<file path="src/rtl/adat_pkg.sv">
// Shared definitions for the ADAT frame generator and checker.
package adat_pkg;

  localparam int          PAT_LEN     = 28;
  localparam logic [27:0] DEF_PATTERN = 28'h6CC1555;

  typedef enum logic [1:0] {
    HUNT   = 2'd0,
    VERIFY = 2'd1,
    LOCK   = 2'd2
  } state_e;

endpackage

</file>
<file path="src/rtl/adat_sat_cntr.sv">
// Saturating up-counter with synchronous clear that wins over increment.
module adat_sat_cntr #(
  parameter int W = 16
) (
  input  logic         clk_i,
  input  logic         rst_i,
  input  logic         inc_i,
  input  logic         clr_i,
  output logic [W-1:0] cnt_o
);

  logic [W-1:0] cnt_q, cnt_d;

  // Next count: clear first, then increment unless already at all-ones.
  always_comb begin
    cnt_d = cnt_q;
    if (clr_i) begin
      cnt_d = '0;
    end else if (inc_i && (cnt_q != '1)) begin
      cnt_d = cnt_q + W'(1);
    end
  end

  // Count register.
  // NOTE: sequential state uses non-blocking assignments so every flop
  // samples pre-edge values regardless of process evaluation order.
  always_ff @(posedge clk_i or posedge rst_i) begin
    if (rst_i) cnt_q <= '0;
    else       cnt_q <= cnt_d;
  end

  assign cnt_o = cnt_q;

endmodule

</file>
<file path="src/rtl/adat_check.sv">
// ADAT reference-pattern checker: hunts for frame alignment, verifies it
// over further frames, then counts bit errors while locked.
module adat_check
  import adat_pkg::*;
#(
  parameter logic [PAT_LEN-1:0] PATTERN  = DEF_PATTERN,
  parameter int                 LOSS_THR = 4,
  parameter int                 VERIFY_N = 2
) (
  input  logic        clock,
  input  logic        reset,
  input  logic        adat_be,
  input  logic        data_valid,
  input  logic        clear,
  output logic        locked,
  output logic        bit_err,
  output logic [15:0] err_cnt,
  output logic [23:0] bit_cnt
);

  localparam logic [4:0] PHASE_LAST = 5'(PAT_LEN - 1);

  state_e               state_q, state_d;
  logic [PAT_LEN-1:0]   win_q, win_d, win_next;
  logic [4:0]           phase_q, phase_d;
  logic [7:0]           match_q, match_d;
  logic [7:0]           ferr_q, ferr_d, ferr_next;
  logic                 bit_err_q, bit_err_d;
  logic                 pat_hit, exp_bit, mismatch;
  logic                 inc_bit, inc_err;

  assign win_next = {win_q[PAT_LEN-2:0], adat_be};
  assign pat_hit  = (win_next == PATTERN);
  assign exp_bit  = PATTERN[PHASE_LAST - phase_q];
  assign mismatch = (adat_be != exp_bit);
  assign ferr_next = ferr_q + {7'd0, mismatch};

  // Next-state, alignment tracking and per-bit statistics strobes.
  // NOTE: every always_comb output gets a default first, so no path can
  // leave it unassigned and infer a latch.
  always_comb begin
    state_d   = state_q;
    win_d     = win_q;
    phase_d   = phase_q;
    match_d   = match_q;
    ferr_d    = ferr_q;
    bit_err_d = 1'b0;
    inc_bit   = 1'b0;
    inc_err   = 1'b0;

    if (data_valid) begin
      win_d = win_next;
      unique case (state_q)
        HUNT: begin
          if (pat_hit) begin
            state_d = VERIFY;
            phase_d = '0;
            match_d = 8'd1;
          end
        end
        VERIFY: begin
          if (phase_q == PHASE_LAST) begin
            phase_d = '0;
            if (!pat_hit) begin
              state_d = HUNT;
              match_d = '0;
            end else if (match_q == 8'(VERIFY_N)) begin
              state_d = LOCK;
              match_d = '0;
            end else begin
              match_d = match_q + 8'd1;
            end
          end else begin
            phase_d = phase_q + 5'd1;
          end
        end
        LOCK: begin
          inc_bit   = 1'b1;
          inc_err   = mismatch;
          bit_err_d = mismatch;
          if (ferr_next == 8'(LOSS_THR)) begin
            state_d = HUNT;
            phase_d = '0;
            ferr_d  = '0;
          end else if (phase_q == PHASE_LAST) begin
            phase_d = '0;
            ferr_d  = '0;
          end else begin
            phase_d = phase_q + 5'd1;
            ferr_d  = ferr_next;
          end
        end
        default: begin
          state_d = HUNT;
          phase_d = '0;
          match_d = '0;
          ferr_d  = '0;
        end
      endcase
    end
  end

  // State, window, phase and frame-error registers.
  always_ff @(posedge clock or posedge reset) begin
    if (reset) begin
      state_q   <= HUNT;
      win_q     <= '0;
      phase_q   <= '0;
      match_q   <= '0;
      ferr_q    <= '0;
      bit_err_q <= 1'b0;
    end else begin
      state_q   <= state_d;
      win_q     <= win_d;
      phase_q   <= phase_d;
      match_q   <= match_d;
      ferr_q    <= ferr_d;
      bit_err_q <= bit_err_d;
    end
  end

  adat_sat_cntr #(.W(16)) u_err_cnt (
    .clk_i (clock),
    .rst_i (reset),
    .inc_i (inc_err),
    .clr_i (clear),
    .cnt_o (err_cnt)
  );

  adat_sat_cntr #(.W(24)) u_bit_cnt (
    .clk_i (clock),
    .rst_i (reset),
    .inc_i (inc_bit),
    .clr_i (clear),
    .cnt_o (bit_cnt)
  );

  assign locked  = (state_q == LOCK);
  assign bit_err = bit_err_q;

endmodule

</file>
<file path="config.mk">
export PLATFORM = asap7
export DESIGN_NAME = adat_check
export DESIGN_NICKNAME = d
export VERILOG_FILES = /design/src/rtl/adat_pkg.sv /design/src/rtl/adat_sat_cntr.sv /design/src/rtl/adat_check.sv
export SDC_FILE = /design/constraint.sdc
export NUM_CORES = 1
export LEC_CHECK = 0
export ABC_CLOCK_PERIOD_IN_PS = 380
export BUFFER_PORTS_ARGS = -buffer_cell BUFx4_ASAP7_75t_R
export CAP_MARGIN = 10
export CORE_ASPECT_RATIO = 0.9
export CORE_MARGIN = 1.5
export CORE_UTILIZATION = 45
export CORNER = BC
export CTS_BUF_LIST = BUFx2_ASAP7_75t_R BUFx4_ASAP7_75t_R BUFx8_ASAP7_75t_R
export CTS_CLUSTER_DIAMETER = 8
export CTS_CLUSTER_SIZE = 28
export DETAILED_ROUTE_END_ITERATION = 12
export PLACE_DENSITY = 0.71
export RECOVER_POWER = 25
export SLEW_MARGIN = 20
export SYNTH_ARGS = -nofsm -noshare
export SYNTH_HDL_FRONTEND = slang
export SYNTH_SLANG_ARGS = --single-unit
</file>
<file path="constraint.sdc">
# times in ps, capacitances in fF
create_clock -name clock -period 380 [get_ports clock]
set_input_delay 19 -clock clock [delete_from_list [all_inputs] [get_ports clock]]
set_output_delay 19 -clock clock [all_outputs]
set_load 2 [all_outputs]
</file>
==> out/results.tsv, run 1 <==
metric	value	unit
Final nets	638	
adder-cell share of the synthesized area	0	
failing checks	capacitance limit	
CP required	416	ps
Final Wtd Congestion	0.5314	
most frequent cells after synthesis	91 x DFFASRHQNx1, 82 x INVx1, 47 x NAND2x1	
Leak	40.69	nW
first-pass GRT wire length	2103	um
post-synthesis sequential area ratio	0.4810	
Via density	6.609	
Port Buffers	46	
CP max FO	6	
vias in the first global route	4434	
Crit. End Element	flop	
top-area cell type share of the netlist area	0.4810	
initial drt markers	92	
Final Hold Viols	0	
max_slew headroom	0.01884	
min cycle time layout	324.2	ps
clock skew	3.646	ps
Worst Tran Pin Value	314.0	ps
Vias	4785	
Post-Syn Area	71.72	um2
most common cell in the netlist	DFFASRHQNx1	
Crit Path Category	reg -> reg	
outcome	finished, violations left	
fraction of layout cells with a size suffix above 1	0.2696	
post-synthesis simple-gate area fraction	0.2368	
DRC	0	
pwr dens	10930	nW/um2
Compound-Gate Fraction of Synth Area	0.1641	
combinational family with the most area after synthesis	simple AND/OR/NAND/NOR gates	
final hold slack	6.006	ps
cell count after synthesis	498	
Final period util	0.8532	
TNS Setup	0	ps
Core Area	154.2	um2
CTS H-tree depth	3	
asr flop ratio synth	1.000	
largest cells by area after synthesis	DFFASRHQNx1 48%, NAND2x1 5.7%, INVx1 5.0%	
WL per Instance	1.731	um
FILL cells	797	
# setup viols final	0	
Synth area leader	DFFASRHQNx1	
XOR/XNOR Fraction of Synth Area	0.04289	
Pins Over Slew Limit	0	
CTS tree	built	
Ports	47	
CTS Buf Count	9	
FF+latch count, synth	91	
P&R area growth vs syn	16.20	%
critical path startpoint category	flop	
clock latency at the later pin of the worst-skew pair	49	ps
GR Overflow Total	0	
Antenna diodes	0	
syn_area_per_cell	0.1440	um2
Max rail drop VDD	3.313	mV
largest net degree at the start of global routing	51	
max_cap viols	1	
row count	43	
total wire length	1253	um
Worst EP arrival	360	ps
Routed Antenna Nets	0	
GRT Total Usage	0.06414	
Initial Utilization	0.4650	
clk buf depth	2	
fmax	3.084	GHz
synth unique cells	39	
RSZ-0062 raised after global routing	false	
YS warnings	1	
Sink Count	91	
die height	14.98	um
post-DP HPWL	917.3	um
Worst Hold Class	in -> reg	
die width	16.31	um
die area	244.2	um2
Worst-path clk slew	20	ps
Main synth FF type	DFFASRHQNx1	
clk root buf	BUFx4	
First-pass DRT Iterations	4	
per-stage QoR:
| step | std cells | area, um2 | utilization | setup slack, ps | total power [mW] |
|---|---|---|---|---|---|
| finish | 724 | 83.34 | 0.5404 | 55.77 | 0.9108 |
| detailed placement | 706 | 81.66 | 0.5295 | 62.01 | 0.7144 |
| global route | 724 | 83.34 | 0.5404 | 48.30 | 0.9447 |
| global placement | 706 | 81.66 | 0.5295 | 65.27 | 0.7092 |
| CTS | 724 | 83.35 | 0.5405 | 58.47 | 0.9151 |
| floorplan | 588 | 75.66 | - | 75.11 | 0.6835 |
sequential cells by signal, summed over array words and instances, names as in the netlist:
register	cells
bit_err	1
match_q	8
win_q	27
state_q	2
phase_q	5
u_err_cnt.cnt_o	16
ferr_q	8
u_bit_cnt.cnt_o	24
power by group:
part,internal (mW),switching [mW]
registers,0.317,0.0627
logic,0.148,0.180
clock network,0.0806,0.122
what timing repair did:
item                      in CTS  in global routing
resized for setup              0                  0
hold buffers                   2                  0
hold endpoints to repair       6                  0
setup buffers                  0                  0
kinds of logic (layout without fill, tap and decap cells):
logic type | count (synthesis) | count (layout)
compound gates | 103 | 103
other cells | 1 | 91
buf+inv | 102 | 152
simple gates | 182 | 182
flops | 91 | 91
xor+xnor | 19 | 19
final timing paths:
path	startpoint	to	slack [ps]	depth (start not counted)
min in group asynchronous	reset	ferr_q[3]	54	2
min	adat_be	win_q[0]	6	4
min reg2reg	win_q[11]	win_q[11]	42	1
max in group asynchronous	reset	win_q[13]	210	3
max reg2reg	state_q[1]	u_bit_cnt.cnt_o[16]	56	9
max	state_q[1]	u_bit_cnt.cnt_o[16]	56	9
cells in the final DEF (no fill, tap or decap), types with 13 or more instances in the layout:
cell type    count
OR2x2           15
OR4x1           13
XNOR2x2         14
BUFx4           55
INVx1           82
NAND2x1         47
AO21x1          22
AND2x2          21
AND3x1          29
OR3x1           21
OA21x2          31
DFFASRHQNx1     91
TIEHIx1         91
OAI21x1         19
worst max-delay path, cell delays in order, from the launching register on:
cell and delay [ps]:
DFFASRHQNx1 58, INVx1 23, AND3x4 25, OAI21x1 16
OR5x2 49, OR5x1 48, BUFx3 23, OR3x1 28
XNOR2x2 23, AND2x2 14
per-layer routing:
metal	vias up	routed length, um	global-route usage
M6	0	0	0
M2	2700	494	0.1476
M5	0	33	0.01598
M1	1835	-	-
M4	46	89	0.02318
M3	204	636	0.1270
M7	-	0	0
layout make-up:
class                           count  area, um2  area share
Clock buffer                       12      1.239     0.01487
Tap cell                           86      2.508     0.03009
Multi-Input combinational cell    304      31.83      0.3819
Inverter                           83      3.645     0.04374
Sequential cell                    91      34.50      0.4139
Clock inverter                      4     0.3062    0.003674
Timing Repair Buffer               53      5.336     0.06403
Tie cell                           91      3.980     0.04776
Note: power is estimated with default switching activity, not from simulation.
==> run 2, diff against run 1 <==
--- a/config.mk
+++ b/config.mk
@@ -17,7 +17,7 @@
 export CTS_CLUSTER_SIZE = 28
 export DETAILED_ROUTE_END_ITERATION = 12
 export PLACE_DENSITY = 0.71
-export RECOVER_POWER = 25
+export RECOVER_POWER = 50
 export SLEW_MARGIN = 20
 export SYNTH_ARGS = -nofsm -noshare
 export SYNTH_HDL_FRONTEND = slang
==> run 2 against run 1 <==
The flow still finishes with violations (capacitance limit). Clock power barely moved. Sequential cell count did not move. Clock skew barely moved. Total power barely moved. Critical path depth did not move. First-iteration DRC count did not move. Count of clock-buffer cells in the layout did not move. Global-route usage did not move. Design area fell by 0.12%. Die area did not move. Critical endpoint unchanged. Highest routed layer unchanged.
==> out/results.tsv, run 2 (synthesis gave the netlist of run 1 again) <==
metric	value	unit	change
CP required	416	ps	about the same
Slowest Stage Delay on Critical Path	58	ps	about the same
Via density	6.609		unchanged
FILL cells	801		was 797
Core Area	154.2	um2	unchanged
Internal Pwr Total	0.5455	mW	was 0.5458 mW
First-pass DRT Iterations	4		unchanged
Seq. cell area	34.50	um2	unchanged
# placed instances	706		unchanged
final hold slack	5.805	ps	was 6.006 ps
Sink Count	91		unchanged
CTS Buf Count	9		unchanged
hold buffers post-CTS	2		unchanged
Max rail drop VDD	3.311	mV	was 3.313 mV
Worst Tran Pin Value	309.0	ps	was 314.0 ps
die width	16.31	um	unchanged
Pins Over Slew Limit	0		unchanged
reg2reg end	u_bit_cnt.cnt_o[16]		unchanged
outcome	finished, violations left		unchanged
clock latency at the later pin of the worst-skew pair	49	ps	about the same
TNS Setup	0	ps	unchanged
Top reg by flops	win_q		unchanged
CTS tree	built		unchanged
total wire length	1252	um	was 1253 um
Port Buffers	46		unchanged
post-CTS sizing	0		unchanged
Crit Path Category	reg -> reg		unchanged
Multi-input gate area	31.83	um2	unchanged
CTS H-tree depth	3		unchanged
Crit. End Element	flop		unchanged
post-CTS setup buffers	0		unchanged
R2R depth	9		unchanged
Vias	4785		unchanged
clk buf depth	2		unchanged
NetSw	0.3647	mW	was 0.3649 mW
die area	244.2	um2	unchanged
Crit-path slowest cell	DFFASRHQNx1		unchanged
Worst R2R Start	state_q[1]		unchanged
die height	14.98	um	unchanged
DRC	0		unchanged
max_slew headroom	0.03430		was 0.01884
vias in the first global route	4434		unchanged
sw frac	0.4007		was 0.4006
Flop pwr share	0.417		about the same
Worst Path Buf+Inv	2		unchanged
Hold EP	win_q[0]		unchanged
Worst Hold Class	in -> reg		unchanged
Worst-path clk slew	20	ps	about the same
Final Hold Viols	0		unchanged
max_cap viols	1		unchanged
initial drt markers	92		unchanged
failing checks	capacitance limit		unchanged
Worst EP arrival	360	ps	about the same
Final Wtd Congestion	0.5314		unchanged
Final nets	638		unchanged
critical path startpoint category	flop		unchanged
GRT Total Usage	0.06414		unchanged
Ports	47		unchanged
clock skew	3.621	ps	was 3.646 ps
first-pass GRT wire length	2103	um	unchanged
Initial Utilization	0.4650		unchanged
WL per Instance	1.729	um	was 1.731 um
largest net degree at the start of global routing	51		unchanged
commonest non-fill, non-tap cells in the layout	91 x DFFASRHQNx1, 91 x TIEHIx1, 82 x INVx1		unchanged
cells along the critical path	INVx1 > AND3x4 > OAI21x1 > OR5x2 > OR5x1 > BUFx3 > OR3x1 > XNOR2x2 > AND2x2		unchanged
M4 wire length	89	um	unchanged
row count	43		unchanged
Clk network pwr share	0.223		about the same
Leak	40.56	nW	was 40.69 nW
CP max FO	6		unchanged
pwr dens	10940	nW/um2	was 10930 nW/um2
Largest register FFs	27		unchanged
RSZ-0062 raised after global routing	false		unchanged
min cycle time layout	324.2	ps	about the same
Routed Antenna Nets	0		unchanged
GR Overflow Total	0		unchanged
fmax	3.084	GHz	unchanged
Logic pwr share	0.360		about the same
M2 wire length	493	um	was 494 um
Antenna diodes	0		unchanged
reg2reg setup slack	56	ps	about the same
# setup viols final	0		unchanged
Final period util	0.8532		about the same
hold depth	4		unchanged
fraction of layout cells with a size suffix above 1	0.2696		unchanged
routed length on M3	634	um	was 636 um
hold_sp	adat_be		unchanged
CP delay by family, top	simple AND/OR/NAND/NOR gates		unchanged
P&R area growth vs syn	16.06	%	was 16.20%
non-filler instance count after layout	724		unchanged
clk root buf	BUFx4		unchanged
post-DP HPWL	917.3	um	unchanged
run 2: changes by cell type in the layout (fill, tap and decap cells not counted):
cell    previous run  this run
BUFx2              4         7
BUFx6f             1         0
BUFx3              4         2
run 2: power groups by stage:
stage | Combinational [mW] | Sequential (mW) | Clock (mW)
after floorplan | 0.316 | 0.368 | 0
after global placement | 0.323 | 0.386 | 0
after detailed placement | 0.327 | 0.388 | 0
after CTS | 0.328 | 0.379 | 0.207
after global routing | 0.344 | 0.384 | 0.216
final | 0.328 | 0.380 | 0.203
run 2: stage by stage:
stage	cell area, um2	utilization	total power [mW]	setup slack (ps)
3_3_place_gp	81.66	0.5295	0.7092	65.27
2_1_floorplan	75.66	-	0.6835	75.11
3_5_place_dp	81.66	0.5295	0.7144	62.01
6_report	83.24	0.5397	0.9103	55.77
4_1_cts	83.35	0.5405	0.9151	58.47
5_1_grt	83.24	0.5397	0.9443	48.30
run 2: area by class of cell:
| class | instances | share of cell area |
|---|---|---|
| Timing Repair Buffer | 53 | 0.06288 |
| Tap cell | 86 | 0.03013 |
| Inverter | 83 | 0.04379 |
| Sequential cell | 91 | 0.4144 |
| Tie cell | 91 | 0.04782 |
| Multi-Input combinational cell | 304 | 0.3824 |
| Clock inverter | 4 | 0.003678 |
| Clock buffer | 12 | 0.01489 |
run 2: worst min-delay path: stages:
cell	delay [ps]
BUFx4	16
INVx1	13
NAND2x1	7
OA21x2	12
run 2: worst max path at each step:
stage	slack, ps	startpoint	to	depth (start not counted)
after floorplan	75	state_q[1]	u_bit_cnt.cnt_o[21]	10
after global placement	65	state_q[1]	u_bit_cnt.cnt_o[16]	9
after detailed placement	62	state_q[1]	u_bit_cnt.cnt_o[16]	9
after CTS	58	state_q[1]	u_bit_cnt.cnt_o[16]	9
after global routing	48	state_q[1]	u_bit_cnt.cnt_o[16]	9
final	56	state_q[1]	u_bit_cnt.cnt_o[16]	9
run 2: per-layer routing:
metal  GRT usage  share of wire
M5       0.01598          0.026
M6             0              0
M4       0.02318          0.071
M2        0.1476           0.39
M3        0.1270           0.51
M7             0              0
==> run 3, diff against run 2 <==
--- a/config.mk
+++ b/config.mk
@@ -8,7 +8,6 @@
 export ABC_CLOCK_PERIOD_IN_PS = 380
 export BUFFER_PORTS_ARGS = -buffer_cell BUFx4_ASAP7_75t_R
 export CAP_MARGIN = 10
-export CORE_ASPECT_RATIO = 0.9
 export CORE_MARGIN = 1.5
 export CORE_UTILIZATION = 45
 export CORNER = BC
==> run 3 against run 2 <==
The flow still finishes with violations (capacitance limit). Count of clock-buffer cells in the layout decreased by 2. Critical path type unchanged. Register-to-register slack got worse by 10 ps. Clock power about the same. Sequential cell count unchanged. Highest routed layer unchanged. Sequential power hardly changed. Global-route usage rose by 0.18 points.
==> out/results.tsv, run 3 (synthesis gave the netlist of run 1 again) <==
metric	value	unit	change
die width	15.62	um	was 16.31 um
GRT Total Usage	0.06592		was 0.06414
fmax	2.990	GHz	was 3.084 GHz
Seq. cell area	34.50	um2	unchanged
CTS tree	built		unchanged
first-pass GRT wire length	2158	um	was 2103 um
# setup viols final	0		unchanged
NetSw	0.3714	mW	was 0.3647 mW
Final Wtd Congestion	0.5536		was 0.5314
DRC	0		unchanged
Top reg by flops	win_q		unchanged
largest net degree at the start of global routing	49		was 51
sw frac	0.4066		was 0.4007
TNS Setup	0	ps	unchanged
Logic pwr share	0.359		was 0.360
FILL cells	826		was 801
CTS Buf Count	9		unchanged
First-pass DRT Iterations	4		unchanged
CP max FO	10		was 6
GR Overflow Total	0		unchanged
P&R area growth vs syn	16.08	%	was 16.06%
Worst Hold Class	in -> reg		unchanged
Final period util	0.8801		was 0.8532
Worst-path clk slew	22	ps	was 20 ps
max_cap viols	1		unchanged
fraction of layout cells with a size suffix above 1	0.2673		was 0.2696
Crit Path Category	reg -> reg		unchanged
Initial Utilization	0.4589		was 0.4650
Core Area	156.3	um2	was 154.2 um2
die area	244.1	um2	was 244.2 um2
Flop pwr share	0.416		was 0.417
Worst Tran Pin Value	304.1	ps	was 309.0 ps
Port Buffers	46		unchanged
Sink Count	91		unchanged
clock skew	4.041	ps	was 3.621 ps
die height	15.62	um	was 14.98 um
Leak	40.37	nW	was 40.56 nW
Worst EP arrival	370	ps	was 360 ps
Multi-input gate area	31.83	um2	unchanged
row count	46		was 43
clk buf depth	2		unchanged
vias in the first global route	4491		was 4434
Pins Over Slew Limit	0		unchanged
critical path startpoint category	flop		unchanged
Power Total	0.9134	mW	was 0.9103 mW
commonest non-fill, non-tap cells in the layout	91 x DFFASRHQNx1, 91 x TIEHIx1, 82 x INVx1		unchanged
Via density	6.690		was 6.609
CTS H-tree depth	3		unchanged
Routed Antenna Nets	0		unchanged
Largest register FFs	27		unchanged
Vias	4870		was 4785
initial drt markers	180		was 92
Antenna diodes	0		unchanged
Internal Pwr Total	0.5420	mW	was 0.5455 mW
CP required	416	ps	about the same
post-CTS setup buffers	0		unchanged
Max rail drop VDD	2.900	mV	was 3.311 mV
pwr dens	10970	nW/um2	was 10940 nW/um2
RSZ-0062 raised after global routing	false		unchanged
WL per Instance	1.771	um	was 1.729 um
failing checks	capacitance limit		unchanged
min cycle time layout	334.4	ps	was 324.2 ps
Clk network pwr share	0.225		was 0.223
outcome	finished, violations left		unchanged
total wire length	1289	um	was 1252 um
max_slew headroom	0.04969		was 0.03430
Final Hold Viols	0		unchanged
clk root buf	BUFx4		unchanged
Final nets	636		was 638
clock latency at the later pin of the worst-skew pair	50	ps	was 49 ps
Crit. End Element	flop		unchanged
Ports	47		unchanged
post-DP HPWL	929.4	um	was 917.3 um
==> run 3: cell types whose count changed in the layout (fill, tap and decap cells not counted) <==
cell   delta
INVx3     +1
BUFx3     -1
BUFx2     -2
INVx5     +1
BUFx4     -1
==> run 3: what timing repair did <==
item,4_1_cts,5_1_grt
endpoints found under the setup margin,0,0
hold endpoints to repair,6,0
resized for setup,0,0
hold buffers,2,0
==> run 3: area by class of cell <==
| cell class | count | share of cell area |
|---|---|---|
| flip-flops and latches | 91 | 0.4144 |
| multi-input cells | 304 | 0.3823 |
| repair buffers | 51 | 0.06060 |
| tie cells | 91 | 0.04781 |
| inverters | 83 | 0.04378 |
| well taps | 92 | 0.03222 |
| clock buffers | 10 | 0.01313 |
| clock inverters | 6 | 0.005779 |
==> run 3: path summary, 6_finish.rpt <==
path	from	endpoint	slack [ps]	cells after the start
hold / removal	adat_be	win_q[0]	4	4
min in group asynchronous	reset	phase_q[3]	47	2
setup reg to reg	state_q[1]	u_bit_cnt.cnt_o[21]	46	9
hold reg to reg	win_q[11]	win_q[11]	41	1
max in group asynchronous	reset	win_q[19]	177	3
setup / recovery	state_q[1]	u_bit_cnt.cnt_o[21]	46	9
==> run 3: metal layers <==
layer  up-vias  GRT usage  share of wire  wire length, um
M7           -          0              0                0
M6           0          0              0                0
M5           0    0.01478          0.026               33
M4          47    0.02181          0.078              100
M3         238     0.1299           0.51              657
M2        2753     0.1555           0.39              497
M1        1832          -              -                -
==> run 3: power by group through the flow <==
stage	registers (mW)	clock network [mW]	logic, mW
after floorplan	0.368	0	0.316
after global placement	0.386	0	0.323
after detailed placement	0.388	0	0.327
after CTS	0.380	0.210	0.329
after global routing	0.384	0.221	0.346
final	0.380	0.205	0.328
==> run 3: per-stage QoR <==
stage	util	cell area (um2)	std cells	setup WS [ps]	hold slack, ps
3_5_place_dp	0.5226	81.66	710	50.35	37.45
3_3_place_gp	0.5226	81.66	710	57.10	37.08
4_1_cts	0.5336	83.38	728	47.45	3.429
5_1_grt	0.5327	83.25	728	38.10	3.395
2_1_floorplan	-	75.66	588	75.11	33.11
6_report	0.5327	83.25	728	45.57	4.050
==> run 3: critical path, stage by stage, from the launching register on <==
cell and delay (ps):
DFFASRHQNx1 59, INVx1 23, AND3x4 26, OAI21x1 16, OR5x2 49, OR5x1 59
OR3x2 34, OR2x2 22, OAI21x1 10, OA211x2 21
